$ cat config.mk
export PLATFORM = ihp-sg13g2
export DESIGN_NAME = alu_cola_resultados
export DESIGN_NICKNAME = d
export VERILOG_FILES = /design/src/rtl/alu_cola_resultados.sv
export SDC_FILE = /design/constraint.sdc
export NUM_CORES = 1
export LEC_CHECK = 0
export ABC_AREA = 1
export CORE_ASPECT_RATIO = 1.25
export CORE_MARGIN = 20
export CORE_UTILIZATION = 55
export CTS_CLUSTER_SIZE = 4
export DETAILED_ROUTE_END_ITERATION = 7
export DONT_BUFFER_PORTS = 1
export HOLD_SLACK_MARGIN = 0.05
export PLACE_DENSITY = 0.75
export SLEW_MARGIN = 20
export SYNTH_ARGS = -nofsm -noshare
export SYNTH_HDL_FRONTEND = slang
export SYNTH_SLANG_ARGS = --single-unit
$ cat constraint.sdc
create_clock -name clk -period 1.5 [get_ports clk]
set_clock_uncertainty 0.1 [all_clocks]
set_input_delay 0 -clock clk [delete_from_list [all_inputs] [get_ports clk]]
set_output_delay 0 -clock clk [all_outputs]
set_load 0.03 [all_outputs]
$ cat src/rtl/alu_cola_resultados.sv
// rtl/alu_cola_resultados.sv - result-capture FIFO behind the 32-bit ALU with sticky flags and discard counter
//
// Purpose:
//   Captures each ALU result {S, Z, C, O, f} into a PROF-entry FIFO and hands it
//   to the consumer over a valid/ready handshake. Results whose operation code
//   does not select an ALU unit (f[3:2] = 00 or 11) are dropped and counted.
//   Sticky flag summaries accumulate over every stored result.
//
// Parameters:
//   PROF       FIFO depth in entries (power of two, >= 2)
//   ANCHO_CNT  width of the saturating discard counter
//
// Ports:
//   clk, rst_n                      clock, asynchronous active-low reset
//   in_valid / in_ready             producer handshake (ALU side)
//   in_S, in_Z, in_C, in_O, in_f    ALU result, flags and operation code
//   out_valid / out_ready           consumer handshake
//   out_S, out_Z, out_C, out_O, out_f  head entry of the FIFO
//   ocupacion                       entries currently stored
//   pegajoso_Z, pegajoso_C, pegajoso_O  sticky flag summaries
//   limpiar                         synchronous clear of sticky flags and discard count
//   descartados                     saturating count of discarded results

module alu_cola_resultados #(
  parameter int PROF      = 4,
  parameter int ANCHO_CNT = 8
) (
  input  logic                      clk,
  input  logic                      rst_n,
  input  logic                      in_valid,
  output logic                      in_ready,
  input  logic [31:0]               in_S,
  input  logic                      in_Z,
  input  logic                      in_C,
  input  logic                      in_O,
  input  logic [3:0]                in_f,
  output logic                      out_valid,
  input  logic                      out_ready,
  output logic [31:0]               out_S,
  output logic                      out_Z,
  output logic                      out_C,
  output logic                      out_O,
  output logic [3:0]                out_f,
  output logic [$clog2(PROF):0]     ocupacion,
  output logic                      pegajoso_Z,
  output logic                      pegajoso_C,
  output logic                      pegajoso_O,
  input  logic                      limpiar,
  output logic [ANCHO_CNT-1:0]      descartados
);

  localparam int AW = $clog2(PROF);
  localparam int EW = 39;  // {S[31:0], Z, C, O, f[3:0]}
  localparam logic [AW:0] C_LLENO = (AW+1)'(PROF);
  localparam logic [AW:0] C_UNO   = (AW+1)'(1);
  localparam logic [1:0]  C_UNIDAD_ARIT   = 2'b01;
  localparam logic [1:0]  C_UNIDAD_LOGICA = 2'b10;

  // Storage is deliberately left out of reset; only pointers and counters are reset.
  logic [EW-1:0]        r_mem [PROF];
  logic [AW-1:0]        r_wr_ptr;
  logic [AW-1:0]        r_rd_ptr;
  logic [AW:0]          r_ocup;
  logic                 r_out_valid;
  logic                 r_in_ready;
  logic                 r_peg_Z;
  logic                 r_peg_C;
  logic                 r_peg_O;
  logic [ANCHO_CNT-1:0] r_desc;

  logic                 w_accept;
  logic                 w_op_valida;
  logic                 w_op_arit;
  logic                 w_push;
  logic                 w_pop;
  logic [AW:0]          w_ocup_sig;
  logic [EW-1:0]        w_cabeza;
  logic                 w_peg_Z_base;
  logic                 w_peg_C_base;
  logic                 w_peg_O_base;
  logic [ANCHO_CNT-1:0] w_desc_base;

  // in_ready comes straight from a flop, so a full FIFO never accepts in the
  // cycle it pops: the consumer cannot make room combinationally.
  assign w_accept    = in_valid && r_in_ready;
  assign w_op_arit   = (in_f[3:2] == C_UNIDAD_ARIT);
  assign w_op_valida = w_op_arit || (in_f[3:2] == C_UNIDAD_LOGICA);
  assign w_push      = w_accept && w_op_valida;
  assign w_pop       = r_out_valid && out_ready;

  always_comb begin
    w_ocup_sig = r_ocup;
    if (w_push && !w_pop) begin
      w_ocup_sig = r_ocup + C_UNO;
    end else if (w_pop && !w_push) begin
      w_ocup_sig = r_ocup - C_UNO;
    end
  end

  // limpiar clears first; a same-cycle accept then updates on top of the cleared value.
  assign w_peg_Z_base = limpiar ? 1'b0 : r_peg_Z;
  assign w_peg_C_base = limpiar ? 1'b0 : r_peg_C;
  assign w_peg_O_base = limpiar ? 1'b0 : r_peg_O;
  assign w_desc_base  = limpiar ? '0 : r_desc;

  always_ff @(posedge clk) begin
    if (w_push) begin
      r_mem[r_wr_ptr] <= {in_S, in_Z, in_C, in_O, in_f};
    end
  end

  always_ff @(posedge clk or negedge rst_n) begin
    if (!rst_n) begin
      r_wr_ptr    <= '0;
      r_rd_ptr    <= '0;
      r_ocup      <= '0;
      r_out_valid <= 1'b0;
      r_in_ready  <= 1'b1;
    end else begin
      if (w_push) begin
        r_wr_ptr <= r_wr_ptr + AW'(1);
      end
      if (w_pop) begin
        r_rd_ptr <= r_rd_ptr + AW'(1);
      end
      r_ocup      <= w_ocup_sig;
      r_out_valid <= (w_ocup_sig != '0);
      r_in_ready  <= (w_ocup_sig != C_LLENO);
    end
  end

  always_ff @(posedge clk or negedge rst_n) begin
    if (!rst_n) begin
      r_peg_Z <= 1'b0;
      r_peg_C <= 1'b0;
      r_peg_O <= 1'b0;
      r_desc  <= '0;
    end else begin
      r_peg_Z <= w_peg_Z_base;
      r_peg_C <= w_peg_C_base;
      r_peg_O <= w_peg_O_base;
      r_desc  <= w_desc_base;
      if (w_push) begin
        r_peg_Z <= w_peg_Z_base | in_Z;
        // Carry and overflow carry no meaning for logic-unit results.
        if (w_op_arit) begin
          r_peg_C <= w_peg_C_base | in_C;
          r_peg_O <= w_peg_O_base | in_O;
        end
      end else if (w_accept) begin
        if (w_desc_base != {ANCHO_CNT{1'b1}}) begin
          r_desc <= w_desc_base + ANCHO_CNT'(1);
        end
      end
    end
  end

  // Head slot is never the write target while out_valid=1 and not full,
  // so the outputs stay stable during a stall.
  assign w_cabeza = r_mem[r_rd_ptr];

  assign out_S       = w_cabeza[38:7];
  assign out_Z       = w_cabeza[6];
  assign out_C       = w_cabeza[5];
  assign out_O       = w_cabeza[4];
  assign out_f       = w_cabeza[3:0];
  assign out_valid   = r_out_valid;
  assign in_ready    = r_in_ready;
  assign ocupacion   = r_ocup;
  assign pegajoso_Z  = r_peg_Z;
  assign pegajoso_C  = r_peg_C;
  assign pegajoso_O  = r_peg_O;
  assign descartados = r_desc;

endmodule

==> out/qor.yml, run 1 <==
status: "finished, violations left"
violations: "max-fanout violations"
postRouteAntennaNets: 0
tns_ns: 0
slowest_delay_ns: 0.24
path_clk_slew_ns: 0.03
hp-class: "in -> reg"
dr.first_iter.drc_count: 310
wl_metal4_um: 852
final_cell_mix: "188 x nand2_1, 174 x dfrbpq_1, 159 x a21oi_1"
diodes: 0
grt_pass1_vias: 6990
drv_fanout: 1
fin_nets: 1278
peakVddDrop_v: 0.0116
io_pins: 99
core_area_mm2: 0.0258
layout_commonest_cell: "nand2_1"
hpwlAfterDp_mm: 20.7
synth_seq_area_share_pct: 59.0
dieArea_mm2: 0.0413
die_w_um: 186
clkLatencyLatePin_ns: 0.37
area_delta_synth_final_pct: 33.1
wl_metal3_mm: 11.7
crit_family: "buffers and inverters"
power_density_mw_per_mm2: 1130
wirelength_metal2_mm: 15.9
viasPerCell: 5.56
critPathRequiredTime_ns: 1.40
gr-usage-all-layers_pct: 9.52
worst-path-buf-inv: 4
crit_path_end_kind: "output port"
place_ws_ns: -0.00784
antenna_found_initial: 0
io_buffers: 0
crit_slowest_cell: "dfrbpq_2"
ys_seq_elements: 176
cts_tree: "built"
cts_buffers: 49
drv_cap: 0
holdWs_ns: 0.0763
grt_remaining_overflow: 0
cts_sinks: 176
grt_max_degree: 21
stdcell_count: 1248
fp.dieH_um: 222
fmax_ghz: 0.714
netlist_area_mm2: 0.0146
cts_max_level: 5
gp_congestion: 0.521
min_period_ns: 1.40
vias: 6933
drc: 0
cts_root_buffer: "buf_8"
total_power_mw: 21.9
initial_core_util_pct: 56.5
clk_path_buf_depth: 3
setup_slack_ns: 0.100
worstMarginPinSlew_ns: 0.227
wl_per_cell_um: 22.8
dp_cells: 1128
critPathArrivalTime_ns: 1.30
rows: 47
drv_slew: 0
synthCells: 887
hold_viol_final: 0
slew-limit-headroom_pct: 91.0
start_kind: "flop"
cp_cell_sequence: "buf_8, buf_2, buf_2, a21oi_1, a22oi_1, buf_8"
yosys_warnings: 1
setup_viol: 0
drt-pass1-iter-count: 4
worstSetupPathType: "reg -> out"
crit_fanout: 8
synth.avg_cell_area_um2: 16.5
tap_cells: 0
routed_wl_mm: 28.5
grt_pass1_wl_mm: 45.5
synth_cell_types: 26
power_leakage_nw: 560
layout-drive-gt1-share_pct: 11.1
period_share_pct: 93.3
routing by layer:
metal | part of all wire, % | track usage, % | up-vias
Metal3 | 41 | 13.8 | 179
Metal1 | - | - | 3642
Metal4 | 3.0 | 0.230 | 2
Metal5 | 0.028 | 0 | -
Metal2 | 56 | 25.3 | 3110
cell usage after synthesis:
master | instances | area (um2)
nand2_1 | 188 | 1360
dfrbpq_1 | 176 | 8620
a21oi_1 | 159 | 1440
nor2_1 | 89 | 646
o21ai_1 | 85 | 771
inv_1 | 56 | 305
a22oi_1 | 40 | 434
buf_1 | 26 | 189
buf_2 | 19 | 172
buf_4 | 14 | 203
xnor2_1 | 8 | 116
nand3_1 | 5 | 45.4
buf_8 | 4 | 94.3
nor3_1 | 3 | 27.2
nand2b_1 | 2 | 18.1
nor2b_1 | 2 | 18.1
xor2_1 | 2 | 29.0
a21o_1 | 1 | 12.7
and3_1 | 1 | 12.7
nand2_2 | 1 | 10.9
nand3b_1 | 1 | 12.7
nand4_1 | 1 | 10.9
nor2_2 | 1 | 10.9
nor2b_2 | 1 | 12.7
nor3_2 | 1 | 16.3
tiehi | 1 | 7.26
kinds of logic (layout without fill, tap and decap cells):
family	Yosys count	count (layout)	share of synthesized area [%]
DFF	176	176	59.0
xor gates and xnor gates	10	10	0.994
AOI/OAI and AO/OA	285	285	18.2
other	1	156	0.0497
buffers and inverters	119	325	6.60
and+or+nand+nor	296	296	15.1
cell type report:
cell class / instances / area [um2]
clock buffers: 49 / 1500
clock inverters: 16 / 87.1
fillers: 1090 / 6400
inverters: 56 / 316
multi-input cells: 591 / 5020
flip-flops and latches: 176 / 8630
tie cells: 156 / 1130
repair buffers: 204 / 2750
path summary, 6_finish.rpt:
kind,start,end,slack (ns),cells past startpoint
max,r_rd_ptr[0],out_S[28],0.10,6
min,in_S[23],r_mem[0][30],0.08,3
max reg2reg,in_ready,r_mem[1][16],0.14,10
min reg2reg,r_mem[3][30],r_mem[3][30],0.19,2
max in group asynchronous,rst_n,r_rd_ptr[1],0.34,4
min in group asynchronous,rst_n,pegajoso_O,0.42,2
repair_timing:
item	CTS	global route
setup buffers	0	5
pin swaps	0	3
gates resized for setup	13	21
hold buffers	46	1
endpoints found under the hold margin	196	2
setup endpoints to repair	40	99
tightest hold or removal path, cell delays in order:
cell,delay (ns)
dlygate4sd3_1,0.36
inv_1,0.08
a21oi_1,0.07
sequential cells by signal, summed over array words and instances (netlist names):
name and flops:
r_rd_ptr 2, in_ready 1, pegajoso_O 1, out_valid 1, pegajoso_Z 1, descartados 8, r_wr_ptr 2, ocupacion 3
pegajoso_C 1, r_mem 156
power by group:
group          total (mW)  switching [mW]  internal, mW
registers            10.0           0.837          9.19
logic                7.18            3.79          3.40
clock network        4.73            1.53          3.20
through the flow:
| step | instance area, um2 | util (%) |
|---|---|---|
| 2_1_floorplan | 15700 | - |
| 6_report | 19400 | 75.2 |
| 5_1_grt | 19400 | 75.2 |
| 3_5_place_dp | 16900 | 65.5 |
| 3_3_place_gp | 16900 | 65.5 |
| 4_1_cts | 19300 | 74.7 |
Power figures use the tool's default switching activity.
==> run 2: changes to the inputs <==
PLACE_DENSITY = 0.78   (was 0.75)
RECOVER_POWER = 25   (was default)
TNS_END_PERCENT = 50   (was default)
clock period = 1.2 ns   (was 1.5 ns; I/O delays follow)
==> run 2 against run 1 <==
Against the previous run: the flow finishes with violations (max-fanout violations, negative setup slack); flip-flop and latch count unchanged; critical path type unchanged; sequential power increased by 27%; count of clock-buffer cells in the layout unchanged; global-route usage increased by 0.51 points.
==> out/qor.yml, run 2 (same netlist as run 1, synthesis figures left out) <==
grt_max_degree: 21  # unchanged
violations: "max-fanout violations, negative setup slack"
start_kind: "flop"
drt-pass1-iter-count: 5  # +1
largest_reg_flops: 156  # unchanged
fp.dieH_um: 222  # unchanged
drv_cap: 0  # unchanged
layout_commonest_cell: "dfrbpq_1"
cts_tree: "built"
largest-register: "r_mem"
wl_metal3_mm: 13.0  # +10%
tap_cells: 0  # unchanged
worstMarginPinSlew_ns: 0.258  # +0.0310 ns
initial_core_util_pct: 56.5  # unchanged
total_power_mw: 30.0  # +37%
drv_slew: 0  # unchanged
power_density_mw_per_mm2: 1380  # +22%
min_period_ns: 1.37
period_share_pct: 114
rr_endpoint: "r_mem[0][5]"
wirelength_metal2_mm: 19.4  # +22%
critPathRequiredTime_ns: 1.10  # -0.30 ns
die_w_um: 186  # unchanged
drv_fanout: 1  # unchanged
tns_ns: -6.51  # -6.51 ns
slew-limit-headroom_pct: 89.7  # -1.2 points
cts_root_buffer: "buf_8"
wl_metal4_mm: 1.89  # +120%
final_cell_mix: "174 x dfrbpq_1, 160 x nand2_1, 156 x tiehi"
fmax_ghz: 0.731
dr.first_iter.drc_count: 451  # +45%
crit_path_start: "r_rd_ptr[0]"
gr-usage-all-layers_pct: 10.0  # +0.51 points
r2r_cells: 10  # unchanged
setup_viol: 145  # +145
holdWs_ns: 0.0798  # +0.00354 ns
viasPerCell: 5.88  # +5.8%
grt_pass1_vias: 7305  # +4.5%
fin_nets: 1326  # +3.8%
crit_path_end_kind: "output port"
cts_sinks: 176  # unchanged
grt_setup_unrepaired: "true"
min-delay-start: "in_S[24]"
clk_path_buf_depth: 3  # unchanged
postRouteAntennaNets: 0  # unchanged
path_clk_slew_ns: 0.03  # about the same
clkLatencyLatePin_ns: 0.37  # about the same
core_area_mm2: 0.0258  # unchanged
worstSetupPathType: "reg -> out"
rows: 47  # unchanged
layout-drive-gt1-share_pct: 23.3  # +12 points
crit_fanout: 5  # -3
cts_max_level: 5  # unchanged
power_leakage_nw: 510  # -8.9%
r2r_start: "in_ready"
critPathArrivalTime_ns: 1.27  # -0.03 ns
cts_buffers: 49  # unchanged
status: "finished, violations left"
grt_remaining_overflow: 0  # unchanged
vias: 7616  # +9.9%
wl_per_cell_um: 26.4  # +16%
area_delta_synth_final_pct: 49.5
hp-class: "in -> reg"
dieArea_mm2: 0.0413  # unchanged
n_fill_cell: 768  # -30%
peakVddDrop_v: 0.0199  # +72%
grt_pass1_wl_mm: 47.8  # +5.1%
diodes: 0  # unchanged
ff2ff_setup_slack_ns: -0.09  # -0.23 ns
gp_congestion: 0.512  # -1.8%
hold_viol_final: 0  # unchanged
routed_wl_mm: 34.3  # +20%
crit_end: "out_S[5]"
io_buffers: 0  # unchanged
setup_slack_ns: -0.168  # -0.268 ns
antenna_found_initial: 0  # unchanged
drc: 0  # unchanged
hpwlAfterDp_mm: 20.9  # +1.2%
io_pins: 99  # unchanged
==> run 2: cell types whose count changed in the layout (fill, tap and decap cells not counted), sizes merged <==
cell	previous run	this run
dlygate4sd3	47	45
buf	206	256
==> run 2: cell type report <==
cell class	count	area, um2	share of cell area, %
multi-input combinational	591	5360	24.5
inverter	56	319	1.46
clock buffer	49	1500	6.89
clock inverter	16	87.1	0.399
tie	156	1130	5.19
timing repair buffer	252	4800	22.0
sequential	176	8630	39.5
==> run 2: power breakdown <==
part	total, mW	switching (mW)	internal [mW]
clock	5.94	1.94	3.99
sequential	12.7	1.17	11.5
combinational	11.4	5.59	5.86
==> run 2: what timing repair did <==
action / in CTS / in global routing
pin swaps: 18 / 40
endpoints found under the setup margin: 93 / 184
hold buffers: 44 / 1
gates resized for setup: 61 / 234
hold endpoints to repair: 196 / 1
setup buffers: 8 / 22
==> run 2: per-stage QoR <==
| stage | instance area [um2] | std cells | setup slack (ns) | utilization [%] |
|---|---|---|---|---|
| after floorplan | 15700 | 1042 | 0.0207 | - |
| after global placement | 17200 | 1154 | 0.00461 | 66.7 |
| after detailed placement | 17300 | 1156 | -0.0483 | 66.8 |
| after CTS | 19900 | 1272 | -0.141 | 77.1 |
| after global routing | 21800 | 1296 | -0.252 | 84.5 |
| final | 21800 | 1296 | -0.168 | 84.5 |
==> run 2: worst max-delay path, stage by stage (launching register included) <==
cell and delay, ns:
dfrbpq_2 0.27, buf_8 0.12, buf_1 0.11, a21oi_1 0.10, a22oi_1 0.17, buf_8 0.13
==> run 2: worst min-delay path by stage <==
stage | endpoint | slack [ns] | cells after the start
3_5_place_dp | r_mem[2][3] | -0.01 | 1
2_1_floorplan | descartados[7] | -0.02 | 1
3_3_place_gp | r_mem[2][3] | -0.02 | 1
4_1_cts | r_mem[0][12] | 0.05 | 3
5_1_grt | r_mem[3][16] | 0.07 | 3
6_report | r_mem[0][31] | 0.08 | 3
==> run 2: per-layer routing <==
layer / GRT usage, % / vias to the layer above / part of all wire (%)
Metal3: 14.2 / 290 / 38
Metal1: - / 3749 / -
Metal2: 26.9 / 3577 / 57
Metal4: 0.437 / 0 / 5.5
Metal5: 0 / - / 0
